Note: the PDK is modified. The flow below ran on ASAP7 with modified .lib files, in which the cells' delays, pin capacitances and power were randomly rescaled. The results are therefore not those of the original ASAP7. The other PDK files (.lef, .gds, wire RC) are unchanged.

File: src/rtl/mips_alu_mul_div_pkg.sv
// ----------------------------------------------------------------------------
// mips_alu_mul_div_pkg
// Shared ALU control package. Holds the ALU control typedefs used by the
// execute stage and the HI/LO multiply/divide unit encodings:
//   alu_ctrl_e  - single-cycle ALU function select
//   md_op_e     - multiply/divide/move-to-HI/LO operation select (3 bits)
//   md_state_e  - multiply/divide sequencer states
// Helper functions classify md_op_e encodings (signedness, divide vs multiply).
// ----------------------------------------------------------------------------
package mips_alu_mul_div_pkg;

   // Single-cycle ALU function select.
   typedef enum logic [3:0] {
      ALU_ADD  = 4'd0,
      ALU_SUB  = 4'd1,
      ALU_AND  = 4'd2,
      ALU_OR   = 4'd3,
      ALU_XOR  = 4'd4,
      ALU_NOR  = 4'd5,
      ALU_SLT  = 4'd6,
      ALU_SLTU = 4'd7,
      ALU_SLL  = 4'd8,
      ALU_SRL  = 4'd9,
      ALU_SRA  = 4'd10,
      ALU_LUI  = 4'd11
   } alu_ctrl_e;

   // HI/LO unit operation select; codes 6 and 7 are reserved and ignored.
   typedef enum logic [2:0] {
      MD_MULT  = 3'd0,
      MD_MULTU = 3'd1,
      MD_DIV   = 3'd2,
      MD_DIVU  = 3'd3,
      MD_MTHI  = 3'd4,
      MD_MTLO  = 3'd5
   } md_op_e;

   // Multiply/divide sequencer states.
   typedef enum logic [1:0] {
      MD_IDLE  = 2'd0,
      MD_RUN   = 2'd1,
      MD_FIXUP = 2'd2
   } md_state_e;

   // True for the two's-complement operations.
   function automatic logic md_op_is_signed(input logic [2:0] op);
      logic r;
      if ((op == MD_MULT) || (op == MD_DIV)) begin
         r = 1'b1;
      end else begin
         r = 1'b0;
      end
      return r;
   endfunction

   // True for the divide operations.
   function automatic logic md_op_is_div(input logic [2:0] op);
      logic r;
      if ((op == MD_DIV) || (op == MD_DIVU)) begin
         r = 1'b1;
      end else begin
         r = 1'b0;
      end
      return r;
   endfunction

endpackage

File: src/rtl/mips_alu_mul_div_step.sv
// ----------------------------------------------------------------------------
// mips_alu_mul_div_step
// One combinational iteration of the unsigned multiply/divide datapath.
// The working pair {acc, q} is the 2*WIDTH partial product (multiply) or the
// partial remainder / quotient-in-progress (divide).
//   is_div   in   1 = restoring shift-subtract step, 0 = shift-add step
//   acc      in   upper working word (product high / partial remainder)
//   q        in   lower working word (multiplier bits / dividend-quotient)
//   b        in   multiplicand (multiply) or divisor (divide), unsigned
//   acc_next out  next upper working word
//   q_next   out  next lower working word
// ----------------------------------------------------------------------------
module mips_alu_mul_div_step
   import mips_alu_mul_div_pkg::*;
#(
   parameter int WIDTH = 32
) (
   input  logic             is_div,
   input  logic [WIDTH-1:0] acc,
   input  logic [WIDTH-1:0] q,
   input  logic [WIDTH-1:0] b,
   output logic [WIDTH-1:0] acc_next,
   output logic [WIDTH-1:0] q_next
);

   logic [WIDTH:0]   sum_s;
   logic [WIDTH:0]   part_s;
   logic [WIDTH-1:0] diff_s;
   logic             ge_s;

   // Single shift-add or restoring shift-subtract iteration.
   always_comb begin
      // Multiply: add b when the current multiplier LSB is set, then shift
      // the carry-extended pair right by one.
      if (q[0]) begin
         sum_s = {1'b0, acc} + {1'b0, b};
      end else begin
         sum_s = {1'b0, acc};
      end

      // Divide: shift the next dividend bit into the partial remainder and
      // subtract when it fits. The remainder stays below b, so the shifted
      // value needs only one extra bit and the difference fits in WIDTH bits.
      part_s = {acc, q[WIDTH-1]};
      ge_s   = (part_s >= {1'b0, b});
      diff_s = part_s[WIDTH-1:0] - b;

      if (is_div) begin
         if (ge_s) begin
            acc_next = diff_s;
            q_next   = {q[WIDTH-2:0], 1'b1};
         end else begin
            acc_next = part_s[WIDTH-1:0];
            q_next   = {q[WIDTH-2:0], 1'b0};
         end
      end else begin
         acc_next = sum_s[WIDTH:1];
         q_next   = {sum_s[0], q[WIDTH-1:1]};
      end
   end

endmodule

File: src/rtl/mips_alu_mul_div.sv
// ----------------------------------------------------------------------------
// mips_alu_mul_div
// Iterative MIPS HI/LO unit: MULT, MULTU, DIV, DIVU (one bit per cycle,
// WIDTH+1 cycles from acceptance to done) plus single-edge MTHI/MTLO.
// Signed operations run on magnitudes; the sign is restored in FIXUP.
//   clock  in   rising-edge clock
//   reset  in   asynchronous active-high reset
//   start  in   request valid, accepted when ready and no flush
//   op     in   md_op_e operation select (6, 7 ignored)
//   a      in   rs: dividend / multiplicand / move source
//   b      in   rt: divisor / multiplier
//   flush  in   cancel the in-flight operation; blocks acceptance
//   ready  out  unit idle
//   done   out  one-cycle pulse after a mul/div result lands in HI/LO
//   hi     out  architectural HI
//   lo     out  architectural LO
// ----------------------------------------------------------------------------
module mips_alu_mul_div
   import mips_alu_mul_div_pkg::*;
#(
   parameter int WIDTH   = 32,
   parameter int COUNT_W = $clog2(WIDTH + 1)
) (
   input  logic             clock,
   input  logic             reset,
   input  logic             start,
   input  logic [2:0]       op,
   input  logic [WIDTH-1:0] a,
   input  logic [WIDTH-1:0] b,
   input  logic             flush,
   output logic             ready,
   output logic             done,
   output logic [WIDTH-1:0] hi,
   output logic [WIDTH-1:0] lo
);

   md_state_e          state_r, state_n;
   logic [WIDTH-1:0]   hi_r, hi_n;
   logic [WIDTH-1:0]   lo_r, lo_n;
   logic [WIDTH-1:0]   acc_r, acc_n;
   logic [WIDTH-1:0]   q_r, q_n;
   logic [WIDTH-1:0]   b_r, b_n;
   logic [COUNT_W-1:0] cnt_r, cnt_n;
   logic               is_div_r, is_div_n;
   logic               neg_q_r, neg_q_n;
   logic               neg_r_r, neg_r_n;
   logic               done_r, done_n;

   logic               op_signed_s;
   logic [WIDTH-1:0]   a_mag_s;
   logic [WIDTH-1:0]   b_mag_s;
   logic [WIDTH-1:0]   step_acc_s;
   logic [WIDTH-1:0]   step_q_s;
   logic [2*WIDTH-1:0] prod_s;
   logic [WIDTH-1:0]   quot_s;
   logic [WIDTH-1:0]   rem_s;

   mips_alu_mul_div_step #(
      .WIDTH (WIDTH)
   ) u_step (
      .is_div   (is_div_r),
      .acc      (acc_r),
      .q        (q_r),
      .b        (b_r),
      .acc_next (step_acc_s),
      .q_next   (step_q_s)
   );

   // Operand magnitudes for acceptance and sign-corrected results for FIXUP.
   always_comb begin
      op_signed_s = md_op_is_signed(op);

      if (op_signed_s && a[WIDTH-1]) begin
         a_mag_s = -a;
      end else begin
         a_mag_s = a;
      end

      if (op_signed_s && b[WIDTH-1]) begin
         b_mag_s = -b;
      end else begin
         b_mag_s = b;
      end

      // neg_q_r doubles as "product sign differs" for multiply.
      if (neg_q_r) begin
         prod_s = -{acc_r, q_r};
         quot_s = -q_r;
      end else begin
         prod_s = {acc_r, q_r};
         quot_s = q_r;
      end

      if (neg_r_r) begin
         rem_s = -acc_r;
      end else begin
         rem_s = acc_r;
      end
   end

   // Sequencer next state and next register values.
   always_comb begin
      state_n  = state_r;
      hi_n     = hi_r;
      lo_n     = lo_r;
      acc_n    = acc_r;
      q_n      = q_r;
      b_n      = b_r;
      cnt_n    = cnt_r;
      is_div_n = is_div_r;
      neg_q_n  = neg_q_r;
      neg_r_n  = neg_r_r;
      done_n   = 1'b0;

      case (state_r)
         MD_IDLE: begin
            if (start && !flush) begin
               case (op)
                  MD_MULT, MD_MULTU, MD_DIV, MD_DIVU: begin
                     is_div_n = md_op_is_div(op);
                     neg_q_n  = op_signed_s && (a[WIDTH-1] ^ b[WIDTH-1]);
                     neg_r_n  = op_signed_s && a[WIDTH-1];
                     acc_n    = {WIDTH{1'b0}};
                     cnt_n    = COUNT_W'(WIDTH);
                     state_n  = MD_RUN;
                     if (md_op_is_div(op)) begin
                        q_n = a_mag_s;
                        b_n = b_mag_s;
                     end else begin
                        q_n = b_mag_s;
                        b_n = a_mag_s;
                     end
                  end
                  MD_MTHI: begin
                     hi_n = a;
                  end
                  MD_MTLO: begin
                     lo_n = a;
                  end
                  default: begin
                     state_n = MD_IDLE;
                  end
               endcase
            end else begin
               state_n = MD_IDLE;
            end
         end

         MD_RUN: begin
            if (flush) begin
               state_n = MD_IDLE;
               cnt_n   = {COUNT_W{1'b0}};
            end else begin
               acc_n = step_acc_s;
               q_n   = step_q_s;
               cnt_n = cnt_r - COUNT_W'(1);
               if (cnt_r == COUNT_W'(1)) begin
                  state_n = MD_FIXUP;
               end else begin
                  state_n = MD_RUN;
               end
            end
         end

         MD_FIXUP: begin
            state_n = MD_IDLE;
            cnt_n   = {COUNT_W{1'b0}};
            if (flush) begin
               done_n = 1'b0;
            end else begin
               done_n = 1'b1;
               if (is_div_r) begin
                  lo_n = quot_s;
                  hi_n = rem_s;
               end else begin
                  {hi_n, lo_n} = prod_s;
               end
            end
         end

         default: begin
            state_n = MD_IDLE;
            cnt_n   = {COUNT_W{1'b0}};
         end
      endcase
   end

   // State and datapath registers.
   always_ff @(posedge clock or posedge reset) begin
      if (reset) begin
         state_r  <= MD_IDLE;
         hi_r     <= {WIDTH{1'b0}};
         lo_r     <= {WIDTH{1'b0}};
         acc_r    <= {WIDTH{1'b0}};
         q_r      <= {WIDTH{1'b0}};
         b_r      <= {WIDTH{1'b0}};
         cnt_r    <= {COUNT_W{1'b0}};
         is_div_r <= 1'b0;
         neg_q_r  <= 1'b0;
         neg_r_r  <= 1'b0;
         done_r   <= 1'b0;
      end else begin
         state_r  <= state_n;
         hi_r     <= hi_n;
         lo_r     <= lo_n;
         acc_r    <= acc_n;
         q_r      <= q_n;
         b_r      <= b_n;
         cnt_r    <= cnt_n;
         is_div_r <= is_div_n;
         neg_q_r  <= neg_q_n;
         neg_r_r  <= neg_r_n;
         done_r   <= done_n;
      end
   end

   assign ready = (state_r == MD_IDLE);
   assign done  = done_r;
   assign hi    = hi_r;
   assign lo    = lo_r;

endmodule

File: config.mk
export PLATFORM = asap7
export DESIGN_NAME = mips_alu_mul_div
export DESIGN_NICKNAME = d
export VERILOG_FILES = /design/src/rtl/mips_alu_mul_div_pkg.sv /design/src/rtl/mips_alu_mul_div_step.sv /design/src/rtl/mips_alu_mul_div.sv
export SDC_FILE = /design/constraint.sdc
export NUM_CORES = 1
export LEC_CHECK = 0
export ABC_AREA = 1
export BUFFER_PORTS_ARGS = -buffer_cell BUFx4_ASAP7_75t_R
export CORE_UTILIZATION = 45
export CORNER = WC
export DETAILED_ROUTE_END_ITERATION = 12
export MAX_ROUTING_LAYER = M5
export RECOVER_POWER = 100
export SYNTH_ARGS = -nofsm -noshare
export SYNTH_HDL_FRONTEND = slang
export SYNTH_SLANG_ARGS = --single-unit
export WC_NLDM_LIB_FILES = /design/modified/asap7sc7p5t_AO_RVT_SS_nldm_211120.lib /design/modified/asap7sc7p5t_INVBUF_RVT_SS_nldm_220122.lib /design/modified/asap7sc7p5t_OA_RVT_SS_nldm_211120.lib /design/modified/asap7sc7p5t_SIMPLE_RVT_SS_nldm_211120.lib /design/modified/asap7sc7p5t_SEQ_RVT_SS_nldm_220123.lib
File: constraint.sdc
# times in ps, capacitances in fF
create_clock -name clock -period 1230 [get_ports clock]
set_input_delay 61.5 -clock clock [delete_from_list [all_inputs] [get_ports clock]]
set_output_delay 61.5 -clock clock [all_outputs]
set_load 2 [all_outputs]
File: asap7_excerpts/config.mk
# From asap7/config.mk (excerpt)
# A value set with ?= is a default, which the design's own settings replace.
export DONT_USE_CELLS          = *x1p*_ASAP7* *xp*_ASAP7*
export DONT_USE_CELLS          += SDF* ICG*
export PLACE_DENSITY ?= 0.60
export MIN_ROUTING_LAYER       ?= M2
export MIN_CLK_ROUTING_LAYER   ?= M4
export MAX_ROUTING_LAYER       ?= M7
File: asap7_excerpts/tech.lef
# From asap7/lef/asap7_tech_1x_201209.lef (excerpt)
LAYER M1
  TYPE ROUTING ;
  DIRECTION VERTICAL ;
  PITCH 0.036 ;
  WIDTH 0.018 ;
END M1
LAYER M2
  TYPE ROUTING ;
  DIRECTION HORIZONTAL ;
  WIDTH 0.018 ;
  PITCH 0.045 0.036 ;
END M2
LAYER M3
  TYPE ROUTING ;
  DIRECTION VERTICAL ;
  PITCH 0.036 ;
  WIDTH 0.018 ;
END M3
LAYER M4
  TYPE ROUTING ;
  DIRECTION HORIZONTAL ;
  PITCH 0.048 ;
  WIDTH 0.024 ;
END M4
LAYER M5
  TYPE ROUTING ;
  DIRECTION VERTICAL ;
  PITCH 0.048 ;
  WIDTH 0.024 ;
END M5
LAYER M6
  TYPE ROUTING ;
  DIRECTION HORIZONTAL ;
  PITCH 0.064 ;
  WIDTH 0.032 ;
END M6
LAYER M7
  TYPE ROUTING ;
  DIRECTION VERTICAL ;
  PITCH 0.064 ;
  WIDTH 0.032 ;
  TYPE ROUTING ;
  DIRECTION VERTICAL ;
END M7
# From asap7/lef/asap7sc7p5t_28_R_1x_220121a.lef (excerpt)
SITE asap7sc7p5t
  CLASS CORE ;
  SIZE 0.054 BY 0.270 ;
END asap7sc7p5t
File: asap7_excerpts/setRC.tcl
# From asap7/setRC.tcl (excerpt)
# Resistance in kohm and capacitance in fF, per um of wire. Final timing uses extracted values instead.
set_layer_rc -layer M2 -resistance 4.62311E-02 -capacitance 1.84542E-01
set_layer_rc -layer M3 -resistance 3.63251E-02 -capacitance 1.53955E-01
set_layer_rc -layer M4 -resistance 2.03083E-02 -capacitance 1.89434E-01
set_layer_rc -layer M5 -resistance 1.93005E-02 -capacitance 1.71593E-01
set_layer_rc -layer M6 -resistance 1.18619E-02 -capacitance 1.76146E-01
set_layer_rc -layer M7 -resistance 1.25311E-02 -capacitance 1.47030E-01
set_wire_rc -signal -resistance 3.23151E-02 -capacitance 1.73323E-01
set_wire_rc -clock -resistance 5.13971E-02 -capacitance 1.44549E-01
File: asap7_excerpts/modified/cells.lib
/* modified .lib (not the original values) */
/* An excerpt, not the whole library; the values are the modified ones that the flow read. It holds,
   for a selection of cell families, the type with the most total area after synthesis. Some cells
   of the worst setup path after layout are included. Delay tables are given for some arcs of that
   path, cut to the rows and columns near its slews and loads. Where several tables fit an arc's
   edges, the slowest sets its delay; tables that set no delay on this path are left out. The other
   tables are samples, cut to their first index points. All files have the units and conditions of
   the first. Other cells, attributes and tables are omitted. */
/* /design/modified/asap7sc7p5t_AO_RVT_SS_nldm_211120.lib (modified) */
library (asap7sc7p5t_AO_RVT_SS_nldm_211120) {
  delay_model : table_lookup;
  capacitive_load_unit (1,ff);
  leakage_power_unit : "1pW";
  time_unit : "1ps";
  voltage_unit : "1V";
  nom_voltage : 0.63;
  lu_table_template (delay_template_7x7_x1) {
    variable_1 : input_net_transition;
    variable_2 : total_output_net_capacitance;
  }
  power_lut_template (power_template_7x7_x1) {
    variable_1 : input_transition_time;
    variable_2 : total_output_net_capacitance;
  }
  cell (AO21x1_ASAP7_75t_R) {
    area : 0.08748;
    leakage_power () {
      value : 909.475;
    }
    pin (Y) {
      direction : output;
      function : "(A1 * A2) + (B)";
      max_capacitance : 46.08;
      timing () {
        related_pin : "B";
        timing_sense : positive_unate;
        timing_type : combinational;
        when : "(!A1 * A2)";
        cell_fall (delay_template_7x7_x1) {
          index_1 ("80, 160, 320");
          index_2 ("0.72, 1.44");
          values ( \
            "46.4002, 51.3717", \
            "56.1711, 61.4026", \
            "69.7435, 75.4813" \
          );
        }
      }
      internal_power () {
        related_pin : "B";
        when : "(!A1 * !A2)";
        rise_power (power_template_7x7_x1) {
          index_1 ("5, 10");
          index_2 ("0.72, 1.44");
          values ( \
            "0.071008, 0.0733374", \
            "0.0689511, 0.0713706" \
          );
        }
      }
    }
    pin (A1) {
      direction : input;
      capacitance : 0.473346;
    }
    pin (A2) {
      direction : input;
      capacitance : 0.485992;
    }
    pin (B) {
      direction : input;
      capacitance : 0.48681;
    }
  }
}
/* /design/modified/asap7sc7p5t_INVBUF_RVT_SS_nldm_220122.lib (modified) */
library (asap7sc7p5t_INVBUF_RVT_SS_nldm_211120) {
  lu_table_template (delay_template_7x7_x1) {
    variable_1 : input_net_transition;
    variable_2 : total_output_net_capacitance;
  }
  cell (BUFx2_ASAP7_75t_R) {
    area : 0.0729;
    leakage_power () {
      value : 1074.96;
    }
    pin (Y) {
      direction : output;
      function : "A";
      max_capacitance : 92.16;
      timing () {
        related_pin : "A";
        timing_sense : positive_unate;
        timing_type : combinational;
        cell_rise (delay_template_7x7_x1) {
          index_1 ("160, 320");
          index_2 ("11.52, 23.04, 46.08");
          values ( \
            "109.753, 152.166, 236.893", \
            "132.758, 175.208, 260.35" \
          );
        }
      }
    }
    pin (A) {
      direction : input;
      capacitance : 0.369745;
    }
  }
  cell (INVx1_ASAP7_75t_R) {
    area : 0.04374;
    leakage_power () {
      value : 551.583;
    }
    pin (Y) {
      direction : output;
      function : "!A";
      max_capacitance : 46.08;
      timing () {
        related_pin : "A";
        timing_sense : negative_unate;
        timing_type : combinational;
        cell_rise (delay_template_7x7_x1) {
          index_1 ("20, 40, 80, 160");
          index_2 ("0.72, 1.44, 2.88, 5.76, 11.52, 23.04");
          values ( \
            "17.3394, 22.8328, 33.4198, 54.3819, 96.3137, 180.252", \
            "22.9912, 30.5819, 42.0726, 63.0954, 104.9, 188.532", \
            "30.4721, 41.0417, 56.9134, 80.4139, 122.348, 205.716", \
            "39.9116, 54.5615, 76.7386, 109.692, 157.143, 240.807" \
          );
        }
      }
    }
    pin (A) {
      direction : input;
      capacitance : 0.4688;
    }
  }
}
/* /design/modified/asap7sc7p5t_OA_RVT_SS_nldm_211120.lib (modified) */
library (asap7sc7p5t_OA_RVT_SS_nldm_211120) {
  lu_table_template (delay_template_7x7_x1) {
    variable_1 : input_net_transition;
    variable_2 : total_output_net_capacitance;
  }
  power_lut_template (power_template_7x7_x1) {
    variable_1 : input_transition_time;
    variable_2 : total_output_net_capacitance;
  }
  cell (OAI21x1_ASAP7_75t_R) {
    area : 0.11664;
    leakage_power () {
      value : 1240.99;
    }
    pin (Y) {
      direction : output;
      function : "(!A1 * !A2) + (!B)";
      max_capacitance : 46.08;
      timing () {
        related_pin : "A2";
        timing_sense : negative_unate;
        timing_type : combinational;
        cell_fall (delay_template_7x7_x1) {
          index_1 ("20, 40");
          index_2 ("0.72, 1.44");
          values ( \
            "15.9649, 19.5275", \
            "20.2075, 24.3201" \
          );
        }
      }
      timing () {
        related_pin : "B";
        timing_sense : negative_unate;
        timing_type : combinational;
        when : "(!A1 * A2)";
        cell_fall (delay_template_7x7_x1) {
          index_1 ("40, 80");
          index_2 ("0.72, 1.44");
          values ( \
            "22.7272, 27.3886", \
            "29.8371, 36.3209" \
          );
        }
      }
      internal_power () {
        related_pin : "B";
        when : "(!A1 * A2)";
        rise_power (power_template_7x7_x1) {
          index_1 ("5, 10, 20");
          index_2 ("0.72, 1.44");
          values ( \
            "0.281138, 0.284656", \
            "0.276141, 0.279651", \
            "0.269402, 0.27413" \
          );
        }
      }
    }
    pin (A1) {
      direction : input;
      capacitance : 0.678638;
    }
    pin (A2) {
      direction : input;
      capacitance : 0.577082;
    }
    pin (B) {
      direction : input;
      capacitance : 0.77059;
    }
  }
}
/* /design/modified/asap7sc7p5t_SIMPLE_RVT_SS_nldm_211120.lib (modified) */
library (asap7sc7p5t_SIMPLE_RVT_SS_nldm_211120) {
  lu_table_template (delay_template_7x7_x1) {
    variable_1 : input_net_transition;
    variable_2 : total_output_net_capacitance;
  }
  cell (AND2x2_ASAP7_75t_R) {
    area : 0.08748;
    leakage_power () {
      value : 1016.31;
    }
    pin (Y) {
      direction : output;
      function : "(A * B)";
      max_capacitance : 92.16;
      timing () {
        related_pin : "A";
        timing_sense : positive_unate;
        timing_type : combinational;
        cell_rise (delay_template_7x7_x1) {
          index_1 ("5, 10, 20");
          index_2 ("1.44, 2.88, 5.76");
          values ( \
            "31.4481, 37.7538, 48.86", \
            "33.0328, 39.3354, 50.4494", \
            "35.9441, 42.2271, 53.3376" \
          );
        }
      }
    }
    pin (A) {
      direction : input;
      capacitance : 0.384847;
    }
    pin (B) {
      direction : input;
      capacitance : 0.421734;
    }
  }
  cell (MAJx2_ASAP7_75t_R) {
    area : 0.13122;
    leakage_power () {
      value : 2394.68;
    }
    pin (Y) {
      direction : output;
      function : "(A * B) + (A * C) + (B * C)";
      max_capacitance : 92.16;
      timing () {
        related_pin : "A";
        timing_sense : positive_unate;
        timing_type : combinational;
        cell_rise (delay_template_7x7_x1) {
          index_1 ("5, 10");
          index_2 ("1.44, 2.88, 5.76");
          values ( \
            "26.6364, 31.5836, 40.1507", \
            "27.9177, 32.8511, 41.4286" \
          );
        }
      }
    }
    pin (A) {
      direction : input;
      capacitance : 0.522527;
    }
    pin (B) {
      direction : input;
      capacitance : 0.983456;
    }
    pin (C) {
      direction : input;
      capacitance : 0.829664;
    }
  }
  cell (NAND2x1_ASAP7_75t_R) {
    area : 0.08748;
    leakage_power () {
      value : 499.751;
    }
    pin (Y) {
      direction : output;
      function : "(!A) + (!B)";
      max_capacitance : 46.08;
      timing () {
        related_pin : "A";
        timing_sense : negative_unate;
        timing_type : combinational;
        cell_rise (delay_template_7x7_x1) {
          index_1 ("5, 10");
          index_2 ("0.72, 1.44");
          values ( \
            "22.0405, 29.0292", \
            "24.4614, 31.5102" \
          );
        }
      }
    }
    pin (A) {
      direction : input;
      capacitance : 0.934148;
    }
    pin (B) {
      direction : input;
      capacitance : 0.933688;
    }
  }
  cell (NOR2x1_ASAP7_75t_R) {
    area : 0.08748;
    leakage_power () {
      value : 852.094;
    }
    pin (Y) {
      direction : output;
      function : "(!A * !B)";
      max_capacitance : 46.08;
      timing () {
        related_pin : "B";
        timing_sense : negative_unate;
        timing_type : combinational;
        cell_fall (delay_template_7x7_x1) {
          index_1 ("160, 320");
          index_2 ("5.76, 11.52, 23.04, 46.08");
          values ( \
            "105.196, 146.944, 214.423, 344.977", \
            "144.82, 203.27, 287.461, 422.808" \
          );
        }
      }
    }
    pin (A) {
      direction : input;
      capacitance : 0.846185;
    }
    pin (B) {
      direction : input;
      capacitance : 0.860089;
    }
  }
  cell (OR3x1_ASAP7_75t_R) {
    area : 0.08748;
    leakage_power () {
      value : 829.201;
    }
    pin (Y) {
      direction : output;
      function : "(A) + (B) + (C)";
      max_capacitance : 46.08;
      timing () {
        related_pin : "A";
        timing_sense : positive_unate;
        timing_type : combinational;
        cell_rise (delay_template_7x7_x1) {
          index_1 ("5, 10");
          index_2 ("0.72, 1.44, 2.88");
          values ( \
            "26.7586, 33.5375, 46.5273", \
            "29.1844, 35.9967, 49.0477" \
          );
        }
      }
    }
    pin (A) {
      direction : input;
      capacitance : 0.411884;
    }
    pin (B) {
      direction : input;
      capacitance : 0.383177;
    }
    pin (C) {
      direction : input;
      capacitance : 0.383568;
    }
  }
  cell (TIEHIx1_ASAP7_75t_R) {
    area : 0.04374;
    leakage_power () {
      value : 1.07209;
    }
    pin (H) {
      direction : output;
      function : "1";
    }
  }
  cell (XOR2x2_ASAP7_75t_R) {
    area : 0.16038;
    leakage_power () {
      value : 2304.07;
    }
    pin (Y) {
      direction : output;
      function : "(A * !B) + (!A * B)";
      max_capacitance : 92.16;
      timing () {
        related_pin : "A";
        timing_sense : positive_unate;
        timing_type : combinational;
        when : "!B";
        cell_rise (delay_template_7x7_x1) {
          index_1 ("5, 10");
          index_2 ("1.44, 2.88, 5.76");
          values ( \
            "28.833, 34.1623, 43.3447", \
            "30.1043, 35.4223, 44.5982" \
          );
        }
      }
    }
    pin (A) {
      direction : input;
      capacitance : 0.728639;
    }
    pin (B) {
      direction : input;
      capacitance : 0.774994;
    }
  }
}
/* /design/modified/asap7sc7p5t_SEQ_RVT_SS_nldm_220123.lib (modified) */
library (asap7sc7p5t_SEQ_RVT_SS_nldm_220123) {
  lu_table_template (delay_template_7x7) {
    variable_1 : input_net_transition;
    variable_2 : total_output_net_capacitance;
  }
  power_lut_template (passive_power_template_7x1) {
    variable_1 : input_transition_time;
  }
  cell (DFFASRHQNx1_ASAP7_75t_R) {
    area : 0.37908;
    leakage_power () {
      value : 1842.02;
    }
    pin (QN) {
      direction : output;
      function : "IQN";
      max_capacitance : 46.08;
      timing () {
        related_pin : "CLK";
        timing_sense : non_unate;
        timing_type : rising_edge;
        cell_fall (delay_template_7x7) {
          index_1 ("10, 20, 40, 80");
          index_2 ("0.72, 1.44, 2.88");
          values ( \
            "87.108, 97.0447, 112.095", \
            "91.0317, 100.943, 115.999", \
            "98.3514, 108.262, 123.328", \
            "110.028, 119.977, 135.044" \
          );
        }
      }
    }
    pin (CLK) {
      direction : input;
      capacitance : 0.429642;
      internal_power () {
        when : "(!D * !RESETN * !SETN * !QN)";
        rise_power (passive_power_template_7x1) {
          index_1 ("5, 10");
          values ( \
            "0.23774, 0.23598" \
          );
        }
      }
    }
    pin (D) {
      direction : input;
      capacitance : 0.522533;
    }
    pin (RESETN) {
      direction : input;
      capacitance : 0.696985;
    }
    pin (SETN) {
      direction : input;
      capacitance : 1.01615;
    }
    ff (IQN,IQNN) {
      clear : "!SETN";
      clocked_on : "CLK";
      next_state : "!D";
      preset : "!RESETN";
    }
  }
}
The following results are with the modified .lib, not the original.
# The excerpt's cells in the synthesized netlist
# synth_cells_by_type
cell,count,total_area_um2
DFFASRHQNx1,172,65.202
AO21x1,370,32.368
OAI21x1,189,22.045
AND2x2,247,21.608
NOR2x1,230,20.120
XOR2x2,117,18.764
INVx1,338,14.784
BUFx2,165,12.028
NAND2x1,68,5.949
MAJx2,31,4.068
OR3x1,26,2.274
TIEHIx1,1,0.044
other types (35),720,83.339
all cells,2674,302.593

# Cell delays on the worst setup path of the routed design
# With extracted wires. A load is pins plus wire; the timer also models wire resistance, so a delay can differ from the table's value at that load.
# layout_launch
path_type,register -> register
launch_clk_at_ps,127.0
# layout_arcs
cell,pins,edges,input_wire_delay_ps,in_slew_ps,fanout,load_fF,arc_delay_ps,out_arrival_ps
DFFASRHQNx1,CLK->QN,rise->fall,0.0,23.1,1,0.85,93.9,221.0
BUFx6f,A->Y,fall->fall,0.1,38.2,39,36.23,59.9,281.0
INVx1,A->Y,fall->rise,12.1,98.0,20,16.62,164.9,458.0
BUFx2,A->Y,rise->rise,4.2,293.5,42,34.56,192.2,654.4
NOR2x1,B->Y,rise->fall,44.5,346.5,16,15.03,236.7,935.6
AO21x1,B->Y,fall->fall,0.9,280.3,1,1.20,70.0,1006.5
OAI21x1,B->Y,fall->rise,0.2,25.9,1,1.98,21.0,1027.6
OAI21x1,B->Y,rise->fall,0.5,49.3,1,0.54,23.1,1051.2
INVx1,A->Y,fall->rise,0.0,23.7,1,1.03,20.8,1072.1
OAI21x1,A2->Y,rise->fall,0.1,24.8,1,0.87,17.7,1089.9
# layout_path_end
arrival_ps,1090.0
required_time_ps,1344.6
setup_slack_ps,254.6

The following results are with the modified .lib, not the original.
==> out/metrics.csv <==
metric,value,unit
largest net degree at the start of global routing,75,
Post-Layout Cell Count,3056,
drt pass-1 iters,4,
Clock Root Buffer,BUFx8,
Worst path max stage delay,237,ps
failing checks,slew limit,
"most used cell, CP",OAI21x1,
vias per cell,8.155,
WL M2,3434,um
clock tree from TritonCTS,built,
Die Ht,27.93,um
reg2reg start,is_div_r,
R2R Setup Slk,255,ps
Setup crit end kind,register,
"Async S/R FF share, synth",100.0,%
endpoints failing hold,0,
routability congestion estimate from global placement,0.7369,
Post-Syn Instances,2674,
headroom to the max-slew limit,-59.30,%
Top delay family on crit path,buffers and inverters,
ant diodes,0,
GR Overflow Total,0,
M4 routed WL,937,um
Tcrit/Tclk final,79.30,%
"Buf+Inv Stages, Crit Path",4,
WL per Instance,3.033,um
FP Rows,95,
TritonCTS Buffers,17,
Die X,27.93,um
worst-path cell chain,BUFx6f > INVx1 > BUFx2 > NOR2x1 > AO21x1 > OAI21x1 > OAI21x1 > INVx1 > OAI21x1,
first-pass GRT wire length,13320,um
violation count after the first detailed-route iteration,645,
share of cells above drive strength 1,27.40,%
RSZ-0062 raised after global routing,false,
"wirelength, routed",9268,um
Worst-path clk slew,23,ps
Crit-path slowest cell,NOR2x1,
vias in the first global route,21280,
worst-path fanout max,42,
Hold WC Path Type,in2reg,
Ys Warns,1,
clk buf depth,2,
number of remaining DRC errors,0,
Critical Path AT,1090,ps
#FFs+latches synth,172,
CP startpoint,is_div_r,
ys flop type,DFFASRHQNx1,
Clock Latency Late Sink,129,ps
setup_tns,0,ps
post-synthesis sequential area ratio,21.55,%
Crit Path Class,reg2reg,
P_leak,2038,nW
area grow syn2layout,6.775,%
Starting Density,45.61,%
PortBufs,136,
DRT antenna net count,0,
crit path time final,975.4,ps
PwrDens,4007,mW/mm^2
DP HPWL,7377,um
"Req. time, crit path",1345,ps
final net count,2878,
Global Route Usage Sum,18.10,%
core area,663.5,um^2
FMAX,1025,MHz
Setup Viol. Count Final,0,
clk sinks,172,
crit start category,register,
max cap viols,0,
Inst Count DP,3019,
wire length on M3,4683,um
CTS H-tree lvls,4,
vias,24920,
status,"complete, but fails checks",
DIE AREA,780.1,um^2
synthesized area,302.6,um^2
Max IR drop VDD,1632,uV
io pins,137,
Cell variety after synth,47,
Worst Min Path Start,flush,
Least-Margin Pin Slew,509.8,ps
skew final,10.40,ps
"Slew Viols, Final",316,
Mean Syn Cell Area,0.1132,um^2
==> timing repair <==
action	4_1_cts	5_1_grt
endpoints found under the hold margin	17	0
setup buffers	0	0
hold buffers	5	0
resized for setup	0	0
==> synthesized netlist by cell type, drive strengths merged (15+ instances only) <==
| master | instances | share of area, % |
|---|---|---|
| AOI21 | 193 | 7.4 |
| AND4 | 35 | 1.2 |
| MAJ | 31 | 1.3 |
| XNOR2 | 43 | 2.3 |
| AO221 | 17 | 0.82 |
| OR3 | 26 | 0.75 |
| OA22 | 17 | 0.82 |
| AND3 | 142 | 4.2 |
| XOR2 | 118 | 6.3 |
| DFFASRHQN | 172 | 22 |
| AOI22 | 59 | 2.8 |
| OAI22 | 15 | 0.72 |
| INV | 352 | 5.2 |
| NOR2 | 232 | 6.7 |
| OA21 | 92 | 3.1 |
| AO21 | 370 | 11 |
| OAI21 | 189 | 7.3 |
| AND2 | 248 | 7.2 |
| BUF | 226 | 6.3 |
| NAND2 | 69 | 2.0 |
==> power breakdown <==
| group | switching, mW | total (mW) | internal, mW |
|---|---|---|---|
| clock | 0.0582 | 0.128 | 0.0693 |
| sequential | 0.0904 | 0.304 | 0.214 |
| combinational | 0.444 | 0.863 | 0.417 |
==> sequential cells by signal (all words and copies together), names as in the netlist, 2 cells and up <==
register,cells
acc_r,32
b_r,32
hi,32
lo,32
q_r,32
cnt_r,6
state_r,2
==> tightest hold or removal path: cells and delay by family <==
family	cells	cell delay, ps
simple gates	1	39
buf+inv	2	57
==> cells in the final DEF (no fill, tap or decap), types with 117 or more instances in the layout <==
master	instances
AND3x1	139
BUFx4	136
AND2x2	247
XOR2x2	117
NOR2x1	231
AO21x1	370
AOI21x1	193
INVx1	333
TIEHIx1	172
OAI21x1	189
DFFASRHQNx1	172
==> layer usage <==
layer,part of all wire [%],track usage [%],vias to the layer above
M7,0,-,-
M1,-,-,8927
M2,37,32.65,14070
M6,0,-,0
M3,51,28.97,1760
M5,2.3,2.628,0
M4,10,3.226,164
==> kinds of logic after synthesis <==
kind of cell / Yosys count / share of synthesized area (%)
compound gates: 965 / 34.40
xor+xnor: 161 / 8.557
fa+ha+maj: 33 / 1.479
buf+inv: 578 / 11.44
flops: 172 / 21.55
other cells: 1 / 0.01446
simple gates: 764 / 22.56
==> final timing paths <==
check,to,cells past startpoint
max in group asynchronous,b_r[23],6
min in group asynchronous,hi[22],4
worst max-delay path,acc_r[28],9
worst min-delay path,done,3
worst min register to register,cnt_r[4],1
worst max register to register,acc_r[28],9
==> area by class of cell <==
class | instances | area (um^2)
multi-input combinational | 1923 | 202.7
fill | 3699 | 340.4
clock inverter | 11 | 1.954
sequential | 172 | 65.20
timing repair buffer | 167 | 17.16
tap | 238 | 6.940
inverter | 352 | 15.75
clock buffer | 21 | 5.890
tie | 172 | 7.523
==> stage by stage <==
stage / worst slack [ps] / hold slack, ps / cell area [um^2] / power, mW / utilization (%)
floorplan: 227.9 / 71.33 / 310.1 / 1.037 / -
global placement: 492.2 / 86.01 / 315.9 / 1.150 / 47.62
detailed placement: 477.3 / 86.65 / 315.9 / 1.155 / 47.62
CTS: 474.3 / 1.882 / 324.1 / 1.284 / 48.86
global route: 242.3 / 0.6562 / 323.1 / 1.340 / 48.70
finish: 254.6 / 6.742 / 323.1 / 1.294 / 48.70
Power figures use the tool's default switching activity.
